$ cat src/rtl/lc3b_types.sv
// Shared LC-3b widths plus the L1->L2 arbiter grant and state encodings.
package lc3b_types;

   typedef logic [15:0]  lc3b_word;
   typedef logic [127:0] lc3b_block;

   // Which L1 owns (or last owned) the L2 port.
   typedef enum logic {
      ARB_I = 1'b0,
      ARB_D = 1'b1
   } arb_sel_t;

   typedef enum logic [1:0] {
      IDLE,
      SERVE_I,
      SERVE_D,
      RESPOND
   } arb_state_t;

endpackage

$ cat src/rtl/l2_arbiter_rr.sv
// Two-way round-robin pick between the I-cache and D-cache requests.
module l2_arbiter_rr
   import lc3b_types::*;
(
   input  logic     req_i,
   input  logic     req_d,
   input  arb_sel_t last_grant,
   output logic     grant_valid,
   output arb_sel_t grant_sel
);

   // A lone requester always wins; on a tie the one not served last wins.
   always_comb begin
      grant_valid = req_i | req_d;
      grant_sel   = ARB_I;
      if (req_i && req_d)
         grant_sel = (last_grant == ARB_I) ? ARB_D : ARB_I;
      else if (req_d)
         grant_sel = ARB_D;
   end

endmodule

$ cat src/rtl/l2_arbiter.sv
// Serialises I-cache and D-cache line requests onto the single L2 port.
// One transaction at a time: grant (IDLE) -> SERVE_x until L2 resp -> RESPOND.
module l2_arbiter
   import lc3b_types::*;
#(
   parameter int ADDR_WIDTH  = $bits(lc3b_word),
   parameter int BLOCK_WIDTH = $bits(lc3b_block),
   parameter int OFFSET_BITS = 4
) (
   input  logic                   clk,
   input  logic                   rst_n,
   input  logic                   icache_pmem_read,
   input  logic [ADDR_WIDTH-1:0]  icache_pmem_address,
   output logic [BLOCK_WIDTH-1:0] icache_pmem_rdata,
   output logic                   icache_pmem_resp,
   input  logic                   dcache_pmem_read,
   input  logic                   dcache_pmem_write,
   input  logic [ADDR_WIDTH-1:0]  dcache_pmem_address,
   input  logic [BLOCK_WIDTH-1:0] dcache_pmem_wdata,
   output logic [BLOCK_WIDTH-1:0] dcache_pmem_rdata,
   output logic                   dcache_pmem_resp,
   output logic                   l2arb_mem_read,
   output logic                   l2arb_mem_write,
   output logic [ADDR_WIDTH-1:0]  l2arb_mem_address,
   output logic [BLOCK_WIDTH-1:0] l2arb_mem_wdata,
   input  logic [BLOCK_WIDTH-1:0] l2arb_mem_rdata,
   input  logic                   l2arb_mem_resp
);

   localparam logic [ADDR_WIDTH-1:0] LINE_MASK =
      {{(ADDR_WIDTH-OFFSET_BITS){1'b1}}, {OFFSET_BITS{1'b0}}};

   arb_state_t             state, state_nxt;
   arb_sel_t               last_grant;
   arb_sel_t               grant_sel;
   logic                   grant_valid;
   logic                   load;
   logic                   op_write_q;
   logic [ADDR_WIDTH-1:0]  addr_q;
   logic [BLOCK_WIDTH-1:0] wdata_q;
   logic [BLOCK_WIDTH-1:0] i_rdata_q;
   logic [BLOCK_WIDTH-1:0] d_rdata_q;

   l2_arbiter_rr u_rr (
      .req_i       (icache_pmem_read),
      .req_d       (dcache_pmem_read | dcache_pmem_write),
      .last_grant  (last_grant),
      .grant_valid (grant_valid),
      .grant_sel   (grant_sel)
   );

   // State register.
   always_ff @(posedge clk or negedge rst_n) begin
      if (!rst_n) state <= IDLE;
      else        state <= state_nxt;
   end

   // Next state and handshake outputs; L2 request only while serving.
   always_comb begin
      state_nxt        = state;
      load             = 1'b0;
      l2arb_mem_read   = 1'b0;
      l2arb_mem_write  = 1'b0;
      icache_pmem_resp = 1'b0;
      dcache_pmem_resp = 1'b0;
      case (state)
         IDLE: begin
            if (grant_valid) begin
               load      = 1'b1;
               state_nxt = (grant_sel == ARB_I) ? SERVE_I : SERVE_D;
            end
         end
         SERVE_I, SERVE_D: begin
            l2arb_mem_read  = ~op_write_q;
            l2arb_mem_write = op_write_q;
            if (l2arb_mem_resp) state_nxt = RESPOND;
         end
         RESPOND: begin
            // last_grant was updated at grant time, so it names the owner.
            icache_pmem_resp = (last_grant == ARB_I);
            dcache_pmem_resp = (last_grant == ARB_D);
            state_nxt        = IDLE;
         end
         default: state_nxt = IDLE;
      endcase
   end

   // Request capture at grant, response line capture on L2 completion.
   always_ff @(posedge clk or negedge rst_n) begin
      if (!rst_n) begin
         last_grant <= ARB_D;
         op_write_q <= 1'b0;
         addr_q     <= '0;
         wdata_q    <= '0;
         i_rdata_q  <= '0;
         d_rdata_q  <= '0;
      end else begin
         if (load) begin
            last_grant <= grant_sel;
            if (grant_sel == ARB_I) begin
               addr_q     <= icache_pmem_address & LINE_MASK;
               op_write_q <= 1'b0;
            end else begin
               addr_q     <= dcache_pmem_address & LINE_MASK;
               wdata_q    <= dcache_pmem_wdata;
               // read+write together is a writeback.
               op_write_q <= dcache_pmem_write;
            end
         end
         if (l2arb_mem_resp && state == SERVE_I) i_rdata_q <= l2arb_mem_rdata;
         if (l2arb_mem_resp && state == SERVE_D) d_rdata_q <= l2arb_mem_rdata;
      end
   end

   assign l2arb_mem_address = addr_q;
   assign l2arb_mem_wdata   = wdata_q;
   assign icache_pmem_rdata = i_rdata_q;
   assign dcache_pmem_rdata = d_rdata_q;

endmodule

$ cat config.mk
export PLATFORM = asap7
export DESIGN_NAME = l2_arbiter
export DESIGN_NICKNAME = d
export VERILOG_FILES = /design/src/rtl/lc3b_types.sv /design/src/rtl/l2_arbiter_rr.sv /design/src/rtl/l2_arbiter.sv
export SDC_FILE = /design/constraint.sdc
export NUM_CORES = 1
export LEC_CHECK = 0
export BUFFER_PORTS_ARGS = -buffer_cell BUFx2_ASAP7_75t_R
export CORE_ASPECT_RATIO = 1.75
export CORE_MARGIN = 0.5
export CORE_UTILIZATION = 40
export CORNER = TC
export CTS_BUF_LIST = BUFx8_ASAP7_75t_R BUFx16f_ASAP7_75t_R
export CTS_CLUSTER_DIAMETER = 25
export CTS_CLUSTER_SIZE = 28
export DETAILED_ROUTE_END_ITERATION = 6
export MAX_ROUTING_LAYER = M5
export PLACE_DENSITY = 0.68
export SETUP_SLACK_MARGIN = 5.0
export SYNTH_ARGS = -nofsm -noshare
export SYNTH_HDL_FRONTEND = slang
export SYNTH_SLANG_ARGS = --single-unit
$ cat constraint.sdc
# times in ps, capacitances in fF
create_clock -name clk -period 293 [get_ports clk]
set_input_delay 29.3 -clock clk [delete_from_list [all_inputs] [get_ports clk]]
set_output_delay 29.3 -clock clk [all_outputs]
set_load 5 [all_outputs]
== Word level (Yosys, flattened, before mapping) ==
Index checks and enable logic that the tools add are counted.

* Flip-flop bits (word level): 404
* Bits in latches: 0
* Memory bits (writable): 0
* Memory bits (read-only): 0
* Output and inout port bits: 404
* Word-level logic and storage cells: 38
* Memories kept: 0

* Add/sub/neg operators: 0
* $mul: 0
* Divide/modulo/power cells: 0
* Magnitude comparators: 0
* Equality and inequality tests: 5
* Shifts and indexed selects: 0
* Multiplexer cells: 15
* Bitwise operators: 4
* Reduce and logical (&&, ||, !) cells: 7

{| class="wikitable"
|+ Operator list
! kind !! number
|-
| $mux W16 || 1
|-
| $mux W1 || 10
|-
| $mux W2 || 3
|-
| $pmux W2 S3 || 1
|-
| $eq A2 B2 Y1 const B || 2
|-
| $ne A2 B2 Y1 const B || 2
|-
| $reduce_and A2 Y1 || 2
|-
| $logic_and A1 B1 Y1 || 3
|-
| $eq A2 B1 Y1 const B || 1
|-
| $logic_not A2 Y1 || 1
|-
| $not A1 Y1 || 2
|-
| $or A1 B1 Y1 || 2
|-
| $reduce_or A2 Y1 || 1
|}

== Depth between registers and ports, before layout ==
Gate-level depths: netlist of the first run.

* Word-level depth: 6
* Depth in mapped cells: 8
* Mapped depth without buffers: 4

== Hierarchy ==
Synthesis of the first run repeated with hierarchy kept, for this count alone.

* Cell total of the unflattened synthesis: 1766
* Area total of the unflattened synthesis: 259.334 sq um

{| class="wikitable"
|+ Modules (own cells, without submodules)
! module !! instances !! cells each !! area each (sq um) !! seq. area each (sq um)
|-
| l2_arbiter || 1 || 1763 || 259.072 || 151.632
|-
| l2_arbiter_rr || 1 || 3 || 0.262 || 0.000
|}

== Least setup slack after synthesis of the first run ==
Ideal clock, no wire load.

* Path kind: register to register
* Start point: register state[0]
* End point: register wdata_q[74], in the netlist l2arb_mem_wdata[74]
* Library setup time: 18.8 ps
* Data arrival time: 227.2 ps
* Setup slack: 47.0 ps
* Cell stages (with the launch flop): 7
* Path buffers: 3
* Period minus slack after synthesis: 246.0 ps
* Cell sequence: DFFASRHQNx1 NAND2x1 AO211x2 BUFx6f BUFx4f BUFx4f OA21x2

* Longest elaborated chain between the ends: 3

{| class="wikitable"
|+ Ends and longest elaborated chain
! element !! RTL line !! text
|-
| from (decl) || l2_arbiter.sv:33 || <nowiki>arb_state_t state, state_nxt;</nowiki>
|-
| from (signal assigned) || l2_arbiter.sv:55 || <nowiki>else state <= state_nxt;</nowiki>
|-
| $logic_not A2 Y1 || l2_arbiter.sv:66 || <nowiki>case (state)</nowiki>
|-
| $mux W1 || l2_arbiter.sv:66 ||
|-
| $reduce_and A2 Y1 (no source line) || n/a ||
|-
| to (signal assigned) || l2_arbiter.sv:105 || <nowiki>wdata_q <= dcache_pmem_wdata;</nowiki>
|-
| to (decl) || l2_arbiter.sv:40 || <nowiki>logic [BLOCK_WIDTH-1:0] wdata_q;</nowiki>
|}

Every way passes these cells.
A chain may end at the register's enable or synchronous reset.

== Worst setup path in the final report of the first run ==
* Start point: register state[0]
* End point: register wdata_q[96], in the netlist l2arb_mem_wdata[96]

Same word-level chain as after synthesis.

==> results_dict.tcl, run 1 <==
set metrics [dict create \
    cts_root_buffer "BUFx8" \
    place_congestion 0.673 \
    drive_above_1_share_pct 49.1 \
    syn-cell-area_um2 257 \
    wl_um 7580 \
    die_area_um2 696 \
    crit_family "buffers and inverters" \
    wl_m3_um 3840 \
    die_h_um 34.5 \
    synth_top_area_share_pct 59.0 \
    fillers 2697 \
    cts_tree "done" \
    slew-limit-headroom_pct 60.8 \
    dr.pass1.iters 5 \
    dpl.cell_count 3031 \
    power_density_nw_per_um2 24900 \
    cts_max_level 1 \
    power_switching_mw 4.35 \
    yosys_warnings 1 \
    max_freq_ghz 3.38 \
    crit_buf_inv 4 \
    clk_pin_slew_worst_paths_ps 27 \
    nets 3972 \
    worst-path-stages 8 \
    arrival_ps 374 \
    hp-class "in -> async" \
    setup_ws_ps -2.61 \
    switching_share_pct 43.5 \
    grtUsageTotal_pct 15.2 \
    grt.overflow.total 0 \
    cts_num_sinks 400 \
    fin_worst_skew_ps 13.5 \
    antenna_cells 0 \
    hpwl_um 4850 \
    drcViolationCount 0 \
    finalCritPeriodShare_pct 101 \
    ioPinCount 698 \
    grt_start_max_net_pins 59 \
    initial_core_util_pct 40.2 \
    p_leak_nw 282 \
    violations "negative setup slack" \
    setup_viol 2 \
    netlist-cell-type-count 21 \
    crit_fanout 46 \
    wl_m2_um 2340 \
    rsz0062_at_grt "yes" \
    place_ws_ps 15.6 \
    fin_cells 3926 \
    timing.critical_path.required_ps 371 \
    synth_area_leaders "DFFASRHQNx1, AO21x1, NOR2x1" \
    core_region_area_um2 640 \
    tns_ps -2.96 \
    drv_slew 0 \
    netlist_instances 1741 \
    reg2reg_depth 8 \
    cts_inserted_buffers 18 \
    avgViaCountPerCell 5.94 \
    status "finished with violations" \
    critPathCaptureType "flip-flop" \
    p_int_mw 5.65 \
    final_cell_mix "BUFx2, INVx1, DFFASRHQNx1, TIEHIx1, AO21x1" \
    final_common_cell "BUFx2" \
    die_x_um 20.2 \
    synth-seq-cells 400 \
    crit_slowest_cell "DFFASRHQNx1" \
    grt_pass1_vias 20900 \
    path_class "reg -> reg" \
    area_growth_pct 56.2 \
    period_needed_ps 296 \
    path_cells "BUFx6f -> NAND2x1 -> AO211x2 -> BUFx6f -> BUFx12f -> NAND2x1 -> OA21x2 -> BUFx2" \
    drv_cap 0 \
    seqPwrFrac_pct 34.3 \
    ys_seq_area_share_pct 59.0 \
    comb_power_share_pct 56.3 \
    cts_buffer_depth 3 \
    m4_length_um 1160 \
    port_buffers 685 \
    hold_violations 0 \
    peakVddDrop_mv 7.63 \
    antenna_left 0 \
    grt_first_pass_wirelength_um 10700 \
    max_stage_delay_ps 73 \
    tightestPinTransition_ps 125 \
    clkPwrFrac_pct 9.4 \
    cp-start-kind "flip-flop" \
    synth_top_area_cell "DFFASRHQNx1" \
    syn_area_per_cell_um2 0.148 \
    routedWlPerCell_um 1.93 \
    row_count 124 \
    vias 23300 \
    drt_iter0_markers 445 \
    clk_latency_ps 95 \
]
==> cells by family after synthesis <==
| group | after synthesis | share of synthesized area, % |
|---|---|---|
| other | 2 | 0.0340 |
| AND/OR/NAND/NOR | 407 | 13.9 |
| XOR/XNOR | 1 | 0.0624 |
| AO/OA/AOI/OAI | 429 | 15.6 |
| buffers and inverters | 502 | 11.5 |
| flip-flops | 400 | 59.0 |
==> tightest hold or removal path, stage by stage <==
cell	delay, ps
BUFx2	13
BUFx2	16
BUFx8	26
BUFx8	46
==> synthesized netlist by cell type (all sizes together) <==
| cell type | number |
|---|---|
| AO211 | 1 |
| NAND2 | 143 |
| OA211 | 12 |
| TIELO | 1 |
| OR3 | 1 |
| NOR2 | 259 |
| BUF | 99 |
| XNOR2 | 1 |
| INV | 403 |
| OAI21 | 1 |
| TIEHI | 1 |
| AO21 | 273 |
| AND3 | 3 |
| OR2 | 1 |
| OA21 | 142 |
| DFFASRHQN | 400 |
==> power by group through the flow <==
stage | Clock, mW | Sequential, mW | Combinational [mW]
2_1_floorplan | 0 | 3.36 | 3.86
3_3_place_gp | 0 | 3.44 | 4.97
3_5_place_dp | 0 | 3.44 | 5.01
4_1_cts | 0.949 | 3.41 | 5.32
5_1_grt | 0.991 | 3.47 | 5.81
6_report | 0.941 | 3.43 | 5.63
==> layout make-up <==
cell class | instances | area [um^2] | area share, %
repair buffers | 1614 | 125 | 31.0
flip-flops and latches | 400 | 152 | 37.8
multi-input cells | 837 | 76.6 | 19.1
tie cells | 404 | 17.7 | 4.40
well taps | 248 | 7.23 | 1.80
inverters | 403 | 17.7 | 4.40
clock buffers | 19 | 5.66 | 1.41
clock inverters | 1 | 0.437 | 0.109
==> timing repair <==
item,in CTS,in global routing
endpoints found under the hold margin,455,178
hold buffers,612,234
cloned,0,13
pin swaps,0,2
setup endpoints to repair,5,189
setup buffers,4,12
==> path summary, 6_finish.rpt <==
path                                         endpoint  slack (ps)                   start
max in group asynchronous                  last_grant         205                   rst_n
worst max-delay path              l2arb_mem_wdata[96]          -3                state[0]
worst min-delay path            icache_pmem_rdata[24]           7                   rst_n
worst min register to register  l2arb_mem_address[12]          70   l2arb_mem_address[12]
worst max register to register    l2arb_mem_wdata[96]          -3                state[0]
min in group clk                 l2arb_mem_address[9]           7  dcache_pmem_address[9]
==> per-stage QoR <==
stage / utilization (%) / area, um^2 / hold slack, ps / power (mW)
5_1_grt: 62.8 / 402 / 0.524 / 10.3
6_report: 62.8 / 402 / 6.60 / 10.0
2_1_floorplan: - / 275 / 2.63 / 7.22
3_3_place_gp: 51.0 / 327 / 44.1 / 8.41
3_5_place_dp: 51.0 / 327 / 46.9 / 8.46
4_1_cts: 59.0 / 378 / -43.3 / 9.68
==> flip-flops by register name (all words and copies together) (netlist names) <==
name,flops
state,2
last_grant,1
dcache_pmem_rdata,128
l2arb_mem_wdata,128
icache_pmem_rdata,128
l2arb_mem_address,12
op_write_q,1
==> metal layers <==
layer / GRT usage [%] / share of wire, % / vias up
M1: - / - / 8633
M2: 24.9 / 31 / 12300
M3: 24.4 / 51 / 2087
M4: 5.48 / 15 / 291
M5: 2.60 / 3.2 / 0
M6: - / 0 / 0
M7: - / 0 / -
Note: power is estimated with default switching activity, not from simulation.
==> run 2: changes to the inputs <==
Settings changed: PLACE_DENSITY 0.68 to 0.7, SKIP_LAST_GASP set to 1.
Clock period 293 ps to 381 ps, I/O delays scaled along.
==> results_dict.tcl, run 2 (synthesis results as in run 1) <==
set metrics [dict create \
    cp_common_cell "NAND2x1" \
    rr_startpoint "state[1]" \
    wl_m2_um 2280 \
    crit_fanout 88 \
    antenna_left 0 \
    timing.critical_path.required_ps 451 \
    tns_ps 0 \
    area_growth_pct 54.2 \
    tightestPinTransition_ps 180 \
    peakVddDrop_mv 6.07 \
    avgViaCountPerCell 5.91 \
    clk_latency_ps 92 \
    setup_ws_ps 19.4 \
    critPathCaptureType "flip-flop" \
    drive_above_1_share_pct 48.9 \
    dr.pass1.iters 4 \
    routedWlPerCell_um 1.90 \
    holdBufCountCts 607 \
    crit_slowest_cell "DFFASRHQNx1" \
    fin_worst_skew_ps 9.83 \
    cts_num_sinks 400 \
    cts_setup_buffers 0 \
    power_density_nw_per_um2 19900 \
    cts_max_level 1 \
    drcViolationCount 0 \
    antenna_cells 0 \
    hpwl_um 4780 \
    finalCritPeriodShare_pct 94.9 \
    row_count 124 \
    hold_violations 0 \
    reg2reg_depth 6 \
    grt.overflow.total 0 \
    m4_length_um 1120 \
    die_h_um 34.5 \
    min_to "dcache_pmem_rdata[80]" \
    p_leak_nw 267 \
    max_stage_delay_ps 88 \
    status "completed" \
    r2r_end "l2arb_mem_wdata[64]" \
    fin_cells 3936 \
    cts_root_buffer "BUFx8" \
    path_class "reg -> reg" \
    cts_buffer_depth 3 \
    period_needed_ps 362 \
    stdcell_area_um2 396 \
    slew-limit-headroom_pct 43.6 \
    grt_first_pass_wirelength_um 10600 \
    nets 3982 \
    setup_viol 0 \
    grt_pass1_vias 20800 \
    core_region_area_um2 640 \
    hold_depth 4 \
    placed_cell_area_um2 324 \
    final_common_cell "BUFx2" \
    place_congestion 0.678 \
    drt_iter0_markers 429 \
    cp-start-kind "flip-flop" \
    arrival_ps 432 \
    clk_pin_slew_worst_paths_ps 19 \
    die_area_um2 696 \
    min_from "l2arb_mem_rdata[80]" \
    place_ws_ps 69.4 \
    initial_core_util_pct 40.2 \
    drv_cap 0 \
    hp-class "in -> reg" \
    crit_start "state[1]" \
    wl_m3_um 3820 \
    max_freq_ghz 2.77 \
    cts_tree "done" \
    path_cells "NAND2x1 -> AO211x2 -> BUFx24 -> NAND2x1 -> OA21x2 -> BUFx2" \
    vias 23300 \
    cts_inserted_buffers 18 \
    port_buffers 685 \
    dpl.cell_count 3013 \
    rrSetupSlack_ps 19 \
    drv_slew 0 \
    grtUsageTotal_pct 15.2 \
    ioPinCount 698 \
    wl_um 7470 \
    die_x_um 20.2 \
    rsz0062_at_grt "no" \
    final_cell_mix "BUFx2, INVx1, DFFASRHQNx1, TIEHIx1, AO21x1" \
    grt_start_max_net_pins 89 \
]
## run 2: changes by cell type in the layout (fill, tap and decap cells not counted), sizes merged
| cell | before | now |
|---|---|---|
| BUF | 1633 | 1643 |
## run 2: layout make-up
type | count | area, um^2
Clock buffer | 19 | 5.66
Clock inverter | 1 | 0.437
Fill cell | 2723 | 244
Inverter | 403 | 17.7
Multi-Input combinational cell | 837 | 75.9
Sequential cell | 400 | 152
Tap cell | 248 | 7.23
Tie cell | 404 | 17.7
Timing Repair Buffer | 1624 | 120
## run 2: how the worst max path moves through the flow
| stage | cells after the start | slack (ps) | end |
|---|---|---|---|
| after CTS | 6 | 44 | icache_pmem_rdata[18] |
| final | 6 | 19 | l2arb_mem_wdata[64] |
| after global routing | 6 | 19 | icache_pmem_rdata[54] |
| after global placement | 5 | 73 | icache_pmem_rdata[20] |
| after detailed placement | 5 | 69 | icache_pmem_rdata[18] |
| after floorplan | 6 | 135 | l2arb_mem_wdata[74] |
## run 2: report_power, final
| group | total (mW) | switching (mW) | internal (mW) |
|---|---|---|---|
| combinational | 4.50 | 2.50 | 2.00 |
| sequential | 2.64 | 0.490 | 2.15 |
| clock | 0.726 | 0.404 | 0.322 |
| total | 7.87 | 3.39 | 4.48 |
## run 2: layer usage
layer	track usage (%)	vias to the layer above	part of all wire, %
M1	-	8653	-
M2	24.8	12200	31
M3	24.4	2107	51
M4	5.15	269	15
M5	2.74	0	3.3
M6	-	0	0
M7	-	-	0
## run 2: critical path, delay by kind of cell (launching register included)
family | cells | cell delay, ps
buffers and inverters | 2 | 62
DFF | 1 | 88
AOI/OAI and AO/OA | 2 | 69
and+or+nand+nor | 2 | 58
## run 2: stage by stage
step	hold slack (ps)	utilization, %	power [mW]
floorplan	11.4	-	5.55
global placement	52.6	50.7	6.43
detailed placement	51.7	50.7	6.47
CTS	-36.1	58.6	7.61
global route	0.113	61.9	8.09
finish	5.05	61.9	7.87
==> run 3: changes to the inputs <==
Settings changed: PLACE_DENSITY 0.7 to unset, PLACE_DENSITY_LB_ADDON set to 0.2.
==> results_dict.tcl, run 3 (synthesis results as in run 1) <==
set metrics [dict create \
    tightestPinTransition_ps 182 \
    drive_above_1_share_pct 48.6 \
    crit_fanout 63 \
    grtUsageTotal_pct 15.0 \
    hp-class "in -> reg" \
    port_buffers 685 \
    place_congestion 0.664 \
    max_freq_ghz 3.00 \
    hpwl_um 4850 \
    nets 3961 \
    cts_max_level 1 \
    m4_length_um 1130 \
    final_util_pct 61.7 \
    fin_worst_skew_ps 7.57 \
    clkPwrFrac_pct 9.3 \
    vias 22600 \
    p_leak_nw 266 \
    cts_root_buffer "BUFx8" \
    drv_slew 0 \
    multi_input_area_um2 75.9 \
    clk_pin_slew_worst_paths_ps 23 \
    grt.overflow.total 0 \
    grt_first_pass_wirelength_um 10500 \
    fillers 3138 \
    avgViaCountPerCell 5.77 \
    clk_latency_ps 90 \
    crit_start "state[1]" \
    register_area_um2 152 \
    peakVddDrop_mv 5.64 \
    power_switching_mw 3.34 \
    cts_tree "done" \
    initial_core_util_pct 40.2 \
    final_common_cell "BUFx2" \
    critPathCaptureType "flip-flop" \
    ioPinCount 698 \
    period_needed_ps 334 \
    place_ws_ps 78.3 \
    rr_startpoint "state[1]" \
    holdWs_ps 3.60 \
    max_stage_delay_ps 87 \
    wl_m2_um 2390 \
    dr.pass1.iters 4 \
    tns_ps 0 \
    power_density_nw_per_um2 19800 \
    wl_m3_um 3360 \
    grt_pass1_vias 20600 \
    p_int_mw 4.46 \
    status "completed" \
    cts_buffer_depth 3 \
    crit_slowest_cell "DFFASRHQNx1" \
    drt_iter0_markers 440 \
    final_cell_mix "BUFx2, INVx1, DFFASRHQNx1, TIEHIx1, AO21x1" \
    setup_viol 0 \
    core_region_area_um2 640 \
    area_growth_pct 53.5 \
    cts_inserted_buffers 18 \
    cp_common_cell "NAND2x1" \
    arrival_ps 402 \
    cts_num_sinks 400 \
    cts_setup_buffers 0 \
    reg2reg_depth 6 \
    path_cells "NAND2x1 -> AO211x2 -> BUFx10 -> NAND2x1 -> OA21x2 -> BUFx2" \
    wl_um 7080 \
    rrSetupSlack_ps 47 \
    ctsResizeCount 0 \
    slew-limit-headroom_pct 43.2 \
    comb_power_share_pct 57.0 \
    routedWlPerCell_um 1.81 \
    switching_share_pct 42.8 \
    timing.critical_path.required_ps 450 \
    drcViolationCount 0 \
    r2r_end "l2arb_mem_wdata[17]" \
    antenna_left 0 \
    cp-start-kind "flip-flop" \
    die_h_um 34.5 \
    rsz0062_at_grt "no" \
    finalCritPeriodShare_pct 87.5 \
    antenna_cells 0 \
    die_area_um2 696 \
    path_class "reg -> reg" \
    grt_start_max_net_pins 87 \
    hold_violations 0 \
    drv_cap 0 \
    setup.worst_path.end "l2arb_mem_wdata[17]" \
    seqPwrFrac_pct 33.7 \
    setup_ws_ps 47.5 \
    row_count 124 \
    die_x_um 20.2 \
]
[run 3: power groups by stage]
| stage | registers [mW] | clock network, mW | logic (mW) |
|---|---|---|---|
| detailed placement | 2.65 | 0 | 3.83 |
| global route | 2.66 | 0.762 | 4.62 |
| floorplan | 2.58 | 0 | 2.97 |
| global placement | 2.64 | 0 | 3.80 |
| finish | 2.63 | 0.724 | 4.45 |
| CTS | 2.62 | 0.733 | 4.25 |
[run 3: per-layer routing]
metal	GRT usage (%)	share of wire, %	vias up
M4	6.27	16	242
M7	-	0	-
M2	25.7	34	12000
M6	-	0	0
M1	-	-	8611
M3	22.4	47	1745
M5	2.62	2.9	0
[run 3: worst max-delay path: cells and delay by family, from the launching register on]
kind            cells  cell delay, ps
flops               1              87
compound gates      2              73
buf+inv             2              62
simple gates        2              53
[run 3: worst min path at each step]
| stage | from | endpoint | cells past startpoint |
|---|---|---|---|
| final | l2arb_mem_rdata[116] | icache_pmem_rdata[116] | 4 |
| after global routing | l2arb_mem_rdata[88] | icache_pmem_rdata[88] | 4 |
| after CTS | dcache_pmem_wdata[33] | l2arb_mem_wdata[33] | 2 |
| after detailed placement | rst_n | icache_pmem_rdata[113] | 1 |
| after global placement | rst_n | icache_pmem_rdata[113] | 1 |
| after floorplan | rst_n | last_grant | 0 |
[run 3: through the flow]
| stage | area, um^2 | power (mW) | instances |
|---|---|---|---|
| final | 395 | 7.80 | 3915 |
| after global routing | 395 | 8.04 | 3915 |
| after CTS | 375 | 7.61 | 3645 |
| after detailed placement | 325 | 6.47 | 3017 |
| after global placement | 325 | 6.44 | 3017 |
| after floorplan | 275 | 5.55 | 2143 |
[run 3: timing repair]
item                                    4_1_cts  5_1_grt
endpoints found under the setup margin        0        0
hold buffers                                608      270
endpoints found under the hold margin       434      141
[run 3: layout make-up]
cell class,count,share of cell area [%]
clock buffer,19,1.43
clock inverter,1,0.111
inverter,403,4.47
multi-input combinational,837,19.2
sequential,400,38.4
tap,248,1.83
tie,404,4.48
timing repair buffer,1603,30.0
